--- src/rtl/scaler_h_mch.sv ---
// rtl/scaler_h_mch.sv - multi-channel horizontal polyphase scaler with shared phase accumulator
module scaler_h_mch #(
    parameter int SCALE_STEP  = 4096,
    parameter int CH_COUNT    = 3,
    parameter int PIXEL_WIDTH = 8,
    parameter int COE_WIDTH   = 10,
    parameter int TAP_COUNT   = 4,
    parameter int COE_PHASES  = 1024,
    parameter int EDGE_MODE   = 1
) (
    input  logic                                clk,
    input  logic                                rst_n,
    input  logic [15:0]                         scale_step_i,
    output logic                                coe_adr_en,
    output logic [$clog2(COE_PHASES)-1:0]       coe_adr,
    input  logic [TAP_COUNT*COE_WIDTH-1:0]      coe_i,
    input  logic [CH_COUNT*PIXEL_WIDTH-1:0]     di_i,
    input  logic                                de_i,
    input  logic                                hs_i,
    input  logic                                vs_i,
    output logic [CH_COUNT*PIXEL_WIDTH-1:0]     do_o,
    output logic                                de_o,
    output logic                                hs_o,
    output logic                                vs_o,
    output logic                                err_overrun
);

    localparam int ACC_W   = 24;
    localparam int ADR_W   = $clog2(COE_PHASES);
    localparam int FRAC_SH = $clog2(SCALE_STEP / COE_PHASES);
    localparam int DW      = CH_COUNT * PIXEL_WIDTH;
    localparam int PROD_W  = COE_WIDTH + PIXEL_WIDTH + 1;
    localparam int SUM_W   = PROD_W + $clog2(TAP_COUNT);
    localparam int RND_W   = SUM_W + 1;
    localparam int FILL_W  = $clog2(TAP_COUNT + 1);
    localparam int SH      = COE_WIDTH - 2;

    localparam logic        [ACC_W-1:0]  STEP_U   = ACC_W'(SCALE_STEP);
    localparam logic signed [ACC_W-1:0]  STEP_S   = ACC_W'(SCALE_STEP);
    localparam logic signed [RND_W-1:0]  RND_C    = RND_W'(1 << (COE_WIDTH - 3));
    localparam logic signed [RND_W-1:0]  PIX_MAX  = RND_W'((1 << PIXEL_WIDTH) - 1);
    localparam logic        [FILL_W-1:0] FILL_MAX = FILL_W'(TAP_COUNT);

    // control state
    logic                hs_q;
    logic                line_act_q, line_act_d;
    logic [ACC_W-1:0]    acc_i_q, acc_i_d;
    logic [ACC_W-1:0]    acc_o_q, acc_o_d;
    logic [FILL_W-1:0]   fill_q, fill_d;
    logic                err_q, err_d;
    logic                line_start, emit, accept;
    logic signed [ACC_W-1:0] lead;

    // window and capture
    logic [DW-1:0]       win_q   [TAP_COUNT];
    logic [DW-1:0]       first_q;
    logic [DW-1:0]       eff     [TAP_COUNT];
    logic [DW-1:0]       cap_q   [TAP_COUNT];
    logic [ADR_W-1:0]    coe_adr_q;
    logic                coe_en_q;

    // arithmetic pipeline
    logic signed [PROD_W-1:0] prod_d [CH_COUNT][TAP_COUNT];
    logic signed [PROD_W-1:0] prod_q [CH_COUNT][TAP_COUNT];
    logic                     v2_q;
    logic signed [SUM_W-1:0]  sum_d  [CH_COUNT];
    logic signed [SUM_W-1:0]  sum_q  [CH_COUNT];
    logic                     v3_q;
    logic signed [RND_W-1:0]  rnd    [CH_COUNT];
    logic signed [RND_W-1:0]  rsh    [CH_COUNT];
    logic [DW-1:0]            do_d;
    logic [DW-1:0]            do_q;
    logic                     de_q;
    logic [3:0]               hs_dly_q;
    logic [3:0]               vs_dly_q;

    // Line start, accept and emission decisions plus accumulator next state;
    // a line start overrides the counters after any emission it coincides with.
    always_comb begin
        line_start = hs_i & ~hs_q;
        emit       = line_act_q & (acc_i_q > acc_o_q);
        accept     = de_i & line_act_q & ~line_start;
        acc_i_d    = acc_i_q;
        acc_o_d    = acc_o_q;
        fill_d     = fill_q;
        line_act_d = line_act_q;
        err_d      = err_q;
        lead       = '0;
        if (emit) begin
            acc_o_d = acc_o_q + ACC_W'(scale_step_i);
        end
        if (accept) begin
            acc_i_d = acc_i_q + STEP_U;
            if (fill_q < FILL_MAX) begin
                fill_d = fill_q + 1'b1;
            end
            lead = $signed(acc_i_d - acc_o_d);
            if (lead > STEP_S) begin
                err_d = 1'b1;
            end
        end
        if (line_start) begin
            acc_i_d    = '0;
            acc_o_d    = STEP_U;
            fill_d     = '0;
            line_act_d = 1'b1;
        end
    end

    // Control registers
    always_ff @(posedge clk) begin
        if (!rst_n) begin
            hs_q       <= 1'b0;
            line_act_q <= 1'b0;
            acc_i_q    <= '0;
            acc_o_q    <= '0;
            fill_q     <= '0;
            err_q      <= 1'b0;
        end else begin
            hs_q       <= hs_i;
            line_act_q <= line_act_d;
            acc_i_q    <= acc_i_d;
            acc_o_q    <= acc_o_d;
            fill_q     <= fill_d;
            err_q      <= err_d;
        end
    end

    // Taps not yet filled on this line read zero or the line's first pixel
    always_comb begin
        for (int k = 0; k < TAP_COUNT; k++) begin
            if (FILL_W'(k) < fill_q) begin
                eff[k] = win_q[k];
            end else if (EDGE_MODE != 0) begin
                eff[k] = first_q;
            end else begin
                eff[k] = '0;
            end
        end
    end

    // Pixel window shift, first-pixel latch, and capture with phase fetch on emission
    always_ff @(posedge clk) begin
        if (!rst_n) begin
            for (int k = 0; k < TAP_COUNT; k++) begin
                win_q[k] <= '0;
                cap_q[k] <= '0;
            end
            first_q   <= '0;
            coe_adr_q <= '0;
            coe_en_q  <= 1'b0;
        end else begin
            if (accept) begin
                win_q[0] <= di_i;
                for (int k = 1; k < TAP_COUNT; k++) begin
                    win_q[k] <= win_q[k-1];
                end
                if (fill_q == '0) begin
                    first_q <= di_i;
                end
            end
            if (emit) begin
                for (int k = 0; k < TAP_COUNT; k++) begin
                    cap_q[k] <= eff[k];
                end
                coe_adr_q <= acc_o_q[FRAC_SH +: ADR_W];
            end
            coe_en_q <= emit;
        end
    end

    // Signed products of shared coefficients with each channel's captured taps
    always_comb begin
        for (int c = 0; c < CH_COUNT; c++) begin
            for (int t = 0; t < TAP_COUNT; t++) begin
                prod_d[c][t] = PROD_W'($signed(coe_i[t*COE_WIDTH +: COE_WIDTH]))
                             * PROD_W'($signed({1'b0, cap_q[t][c*PIXEL_WIDTH +: PIXEL_WIDTH]}));
            end
        end
    end

    // Per-channel tap sum
    always_comb begin
        for (int c = 0; c < CH_COUNT; c++) begin
            sum_d[c] = '0;
            for (int t = 0; t < TAP_COUNT; t++) begin
                sum_d[c] = sum_d[c] + SUM_W'(prod_q[c][t]);
            end
        end
    end

    // Round to nearest and clamp into the unsigned pixel range
    always_comb begin
        do_d = '0;
        for (int c = 0; c < CH_COUNT; c++) begin
            rnd[c] = RND_W'(sum_q[c]) + RND_C;
            rsh[c] = rnd[c] >>> SH;
            if (rsh[c][RND_W-1]) begin
                do_d[c*PIXEL_WIDTH +: PIXEL_WIDTH] = '0;
            end else if (rsh[c] > PIX_MAX) begin
                do_d[c*PIXEL_WIDTH +: PIXEL_WIDTH] = '1;
            end else begin
                do_d[c*PIXEL_WIDTH +: PIXEL_WIDTH] = rsh[c][PIXEL_WIDTH-1:0];
            end
        end
    end

    // Three-stage arithmetic pipeline and sync delay line
    always_ff @(posedge clk) begin
        if (!rst_n) begin
            for (int c = 0; c < CH_COUNT; c++) begin
                for (int t = 0; t < TAP_COUNT; t++) begin
                    prod_q[c][t] <= '0;
                end
                sum_q[c] <= '0;
            end
            v2_q     <= 1'b0;
            v3_q     <= 1'b0;
            do_q     <= '0;
            de_q     <= 1'b0;
            hs_dly_q <= '0;
            vs_dly_q <= '0;
        end else begin
            for (int c = 0; c < CH_COUNT; c++) begin
                for (int t = 0; t < TAP_COUNT; t++) begin
                    prod_q[c][t] <= prod_d[c][t];
                end
                sum_q[c] <= sum_d[c];
            end
            v2_q <= coe_en_q;
            v3_q <= v2_q;
            de_q <= v3_q;
            if (v3_q) begin
                do_q <= do_d;
            end
            hs_dly_q <= {hs_dly_q[2:0], hs_i};
            vs_dly_q <= {vs_dly_q[2:0], vs_i};
        end
    end

    assign coe_adr_en  = coe_en_q;
    assign coe_adr     = coe_adr_q;
    assign do_o        = do_q;
    assign de_o        = de_q;
    assign hs_o        = hs_dly_q[3];
    assign vs_o        = vs_dly_q[3];
    assign err_overrun = err_q;

endmodule

--- config.mk ---
export PLATFORM = ihp-sg13g2
export DESIGN_NAME = scaler_h_mch
export DESIGN_NICKNAME = d
export VERILOG_FILES = /design/src/rtl/scaler_h_mch.sv
export SDC_FILE = /design/constraint.sdc
export NUM_CORES = 2
export LEC_CHECK = 0
export BUFFER_PORTS_ARGS = -buffer_cell sg13g2_buf_2
export CAP_MARGIN = 25
export CELL_PAD_IN_SITES_DETAIL_PLACEMENT = 1
export CELL_PAD_IN_SITES_GLOBAL_PLACEMENT = 1
export CORE_UTILIZATION = 50
export DETAILED_ROUTE_END_ITERATION = 8
export PLACE_DENSITY = 0.81
export SLEW_MARGIN = 20
export SYNTH_ARGS = -nofsm -noshare
export SYNTH_HDL_FRONTEND = slang
export SYNTH_SLANG_ARGS = --single-unit
--- constraint.sdc ---
create_clock -name clk -period 6.3 [get_ports clk]
set_input_delay 0.945 -clock clk [delete_from_list [all_inputs] [get_ports clk]]
set_output_delay 0.945 -clock clk [all_outputs]
set_load 0.01 [all_outputs]
==> results.sh <==
export IMPL_cts_clk_slew_worst_paths_ns=0.03
export IMPL_synth_warnings=3
export IMPL_holdPathEnd="hs_dly_q[2]"
export IMPL_critPathSlowestCell="a221oi_1"
export IMPL_netlist_top_cell_by_area="dfrbpq_1"
export IMPL_rsz0062_at_grt="no"
export IMPL_drcViolationCount=0
export IMPL_holdCritStartpoint="hs_dly_q[1]"
export IMPL_p_leak_nw=7033
export IMPL_synth_avg_cell_area_um2=11.65
export IMPL_post_dp_cell_area_um2=129600
export IMPL_grt_pass1_wl_um=508400
export IMPL_synth_top_cell_area_share=0.2110
export IMPL_cts_resized=0
export IMPL_drt_initial_drc_count=4780
export IMPL_grtUsageTotal=0.1417
export IMPL_powerDensity_nw_per_um2=71.55
export IMPL_start_util=0.5046
export IMPL_crit_path_max_fanout=8
export IMPL_cts_made_buffers=88
export IMPL_drt_total_wl_um=337400
export IMPL_cp_num_buf_inv=3
export IMPL_reg2reg_depth=22
export IMPL_status="complete, but fails checks"
export IMPL_tapCellCount=0
export IMPL_grt_ovfl_total=0
export IMPL_cts_tree="built"
export IMPL_clock_skew_ns=0.03712
export IMPL_relSlewSlack=0.7062
export IMPL_end_kind="register"
export IMPL_synth_seq_cells=561
export IMPL_clk_latency_ns=0.36
export IMPL_fp_dieW_um=545.5
export IMPL_crit_family="compound AO/OA/AOI/OAI gates"
export IMPL_cts_num_sinks=561
export IMPL_drv_slew=0
export IMPL_hold_viol=0
export IMPL_fin_tns_setup_ns=0
export IMPL_worst_hold_path_num_cells=1
export IMPL_arrival_ns=5.38
export IMPL_seq_area_frac_synth=0.2110
export IMPL_slowest_delay_ns=0.38
export IMPL_r2r_end="sum_q[0][61]"
export IMPL_gp_congestion=0.5167
export IMPL_netlist_instances=11190
export IMPL_num_vias=72680
export IMPL_cp_common_cell="o21ai_1"
export IMPL_r2r_start="prod_q[0][193]"
export IMPL_layout_drive_gt1_share=0.02134
export IMPL_hp_class="reg2reg"
export IMPL_cp_required_ns=6.54
export IMPL_stdcell_count=11340
export IMPL_ir_worst_vdd_mv=5.291
export IMPL_port_buffers=123
export IMPL_synth_common_cells="1594 x nand2_1, 1450 x xnor2_1, 1221 x nor2_1"
export IMPL_timing_fmax_mhz=194.7
export IMPL_stdcell_area_um2=134100
export IMPL_dp_cells=11240
export IMPL_viasPerCell=6.408
export IMPL_fin_crit_sh=0.8153
export IMPL_cts_setup_buffers=0
export IMPL_grt_pass1_vias=71400
export IMPL_antenna_found_initial=6
export IMPL_r2r_setup_slack_ns=1.28
export IMPL_startpoint_type="primary input"
export IMPL_cts_hold_buf=0
export IMPL_synth_flop_cell="dfrbpq_1"
export IMPL_worst_slew_pin_slew_ns=0.7366
export IMPL_die_y_um=545.5
export IMPL_io_pins=124
export IMPL_grt_max_degree=17
export IMPL_syn_to_final_growth_pct=2.933
export IMPL_core_area_um2=258200
export IMPL_ys_types=37
export IMPL_cts_buffer_depth=3
export IMPL_multi_input_area_um2=90140
export IMPL_dp_hpwl_um=283600
export IMPL_regArea_um2=27480
export IMPL_synth_most_common_cell="nand2_1"
export IMPL_num_rows=134
export IMPL_crit_type="in2reg"
export IMPL_cap_violations=0
export IMPL_die_area_um2=297500
export IMPL_ant_nets=0
export IMPL_setup_viol=0
export IMPL_h_tree_depth=4
export IMPL_dr_pass1_iters=5
export IMPL_drv_fanout=1
export IMPL_nets=11410
export IMPL_failed_checks="max-fanout violations"
export IMPL_synthTopCellsByArea="dfrbpq_1 21%, xnor2_1 16%, nand2_1 8.9%"
export IMPL_netlist_area_um2=130300
export IMPL_fillers=19740
export IMPL_period_needed_ns=5.136
export IMPL_cts_root_buf="buf_16"
export IMPL_wl_per_cell_um=29.75
## cell families (layout without fill, tap and decap cells)
logic type	count (synthesis)	in the layout	synth area share
AOI/OAI and AO/OA	2466	2466	0.1872
other	1	566	0.00005571
DFF	561	561	0.2110
buffers and inverters	1665	1257	0.09713
muxes	128	128	0.01783
xor gates and xnor gates	1860	1860	0.2072
and+or+nand+nor	4505	4505	0.2796
## cells in the final DEF, fill, tap and decap left out, types with 19 or more instances in the layout
master       n
a21o_1     192
nand3_1    162
and2_1     342
or2_1      248
o21ai_1   1063
or3_1       19
mux2_1     128
nor2b_1    173
and3_1      41
nor3_1     236
buf_1      651
dfrbpq_1   561
nor4_1      35
buf_2      124
xor2_1     410
tiehi      561
a21oi_1    741
a221oi_1   123
buf_16      97
nand4_1     89
inv_1      382
nand2b_1   293
a22oi_1    339
nor2_1    1221
nand2_1   1594
nand3b_1    20
xnor2_1   1450
## metrics by stage
| stage | power [mW] | utilization | setup WS, ns | hold WS (ns) |
|---|---|---|---|---|
| 2_1_floorplan | 5.845 | - | 1.895 | 0.2490 |
| 5_1_grt | 9.849 | 0.5193 | 0.8412 | 0.2633 |
| 3_3_place_gp | 6.095 | 0.5020 | 1.107 | 0.2526 |
| 4_1_cts | 9.579 | 0.5193 | 1.341 | 0.2557 |
| 6_report | 9.596 | 0.5194 | 1.164 | 0.2572 |
| 3_5_place_dp | 6.139 | 0.5020 | 0.9031 | 0.2565 |
## flip-flops by register name (all words and copies together), names as in the netlist
register,count
coe_adr_en,1
do_o,24
coe_adr,10
first_q,24
win_q,96
acc_o_q,24
v3_q,1
acc_i_q,12
prod_q,216
cap_q,96
fill_q,3
vs_dly_q,4
v2_q,1
line_act_q,1
de_o,1
sum_q,42
hs_dly_q,4
err_overrun,1
## final cells by class
cell class | count | area share
flip-flops and latches | 561 | 0.2049
tie cells | 561 | 0.03036
clock inverters | 1 | 0.00004059
inverters | 382 | 0.01552
multi-input cells | 8959 | 0.6722
diodes | 5 | 0.0002029
clock buffers | 99 | 0.03316
repair buffers | 775 | 0.04362
## how the worst max path moves through the flow
stage | cells past startpoint | slack, ns | to | start
after floorplan | 33 | 1.90 | err_overrun | scale_step_i[1]
after global routing | 27 | 0.84 | err_overrun | scale_step_i[1]
final | 27 | 1.16 | err_overrun | scale_step_i[1]
after CTS | 27 | 1.34 | err_overrun | scale_step_i[1]
after detailed placement | 27 | 0.90 | err_overrun | scale_step_i[1]
after global placement | 27 | 1.11 | err_overrun | scale_step_i[1]
## metal layers
metal / track usage / up-vias / routed length [um]
Metal4: 0.007165 / 28 / 16610
Metal3: 0.2158 / 2188 / 142400
Metal1: - / 36390 / -
Metal5: 0 / - / 201
Metal2: 0.3566 / 34080 / 178200
## report_power, final
group / total (mW) / switching [mW] / internal (mW)
sequential: 5.00 / 0.0678 / 4.93
combinational: 1.12 / 0.746 / 0.374
clock: 3.47 / 1.21 / 2.26
Note: power is estimated with default switching activity, not from simulation.
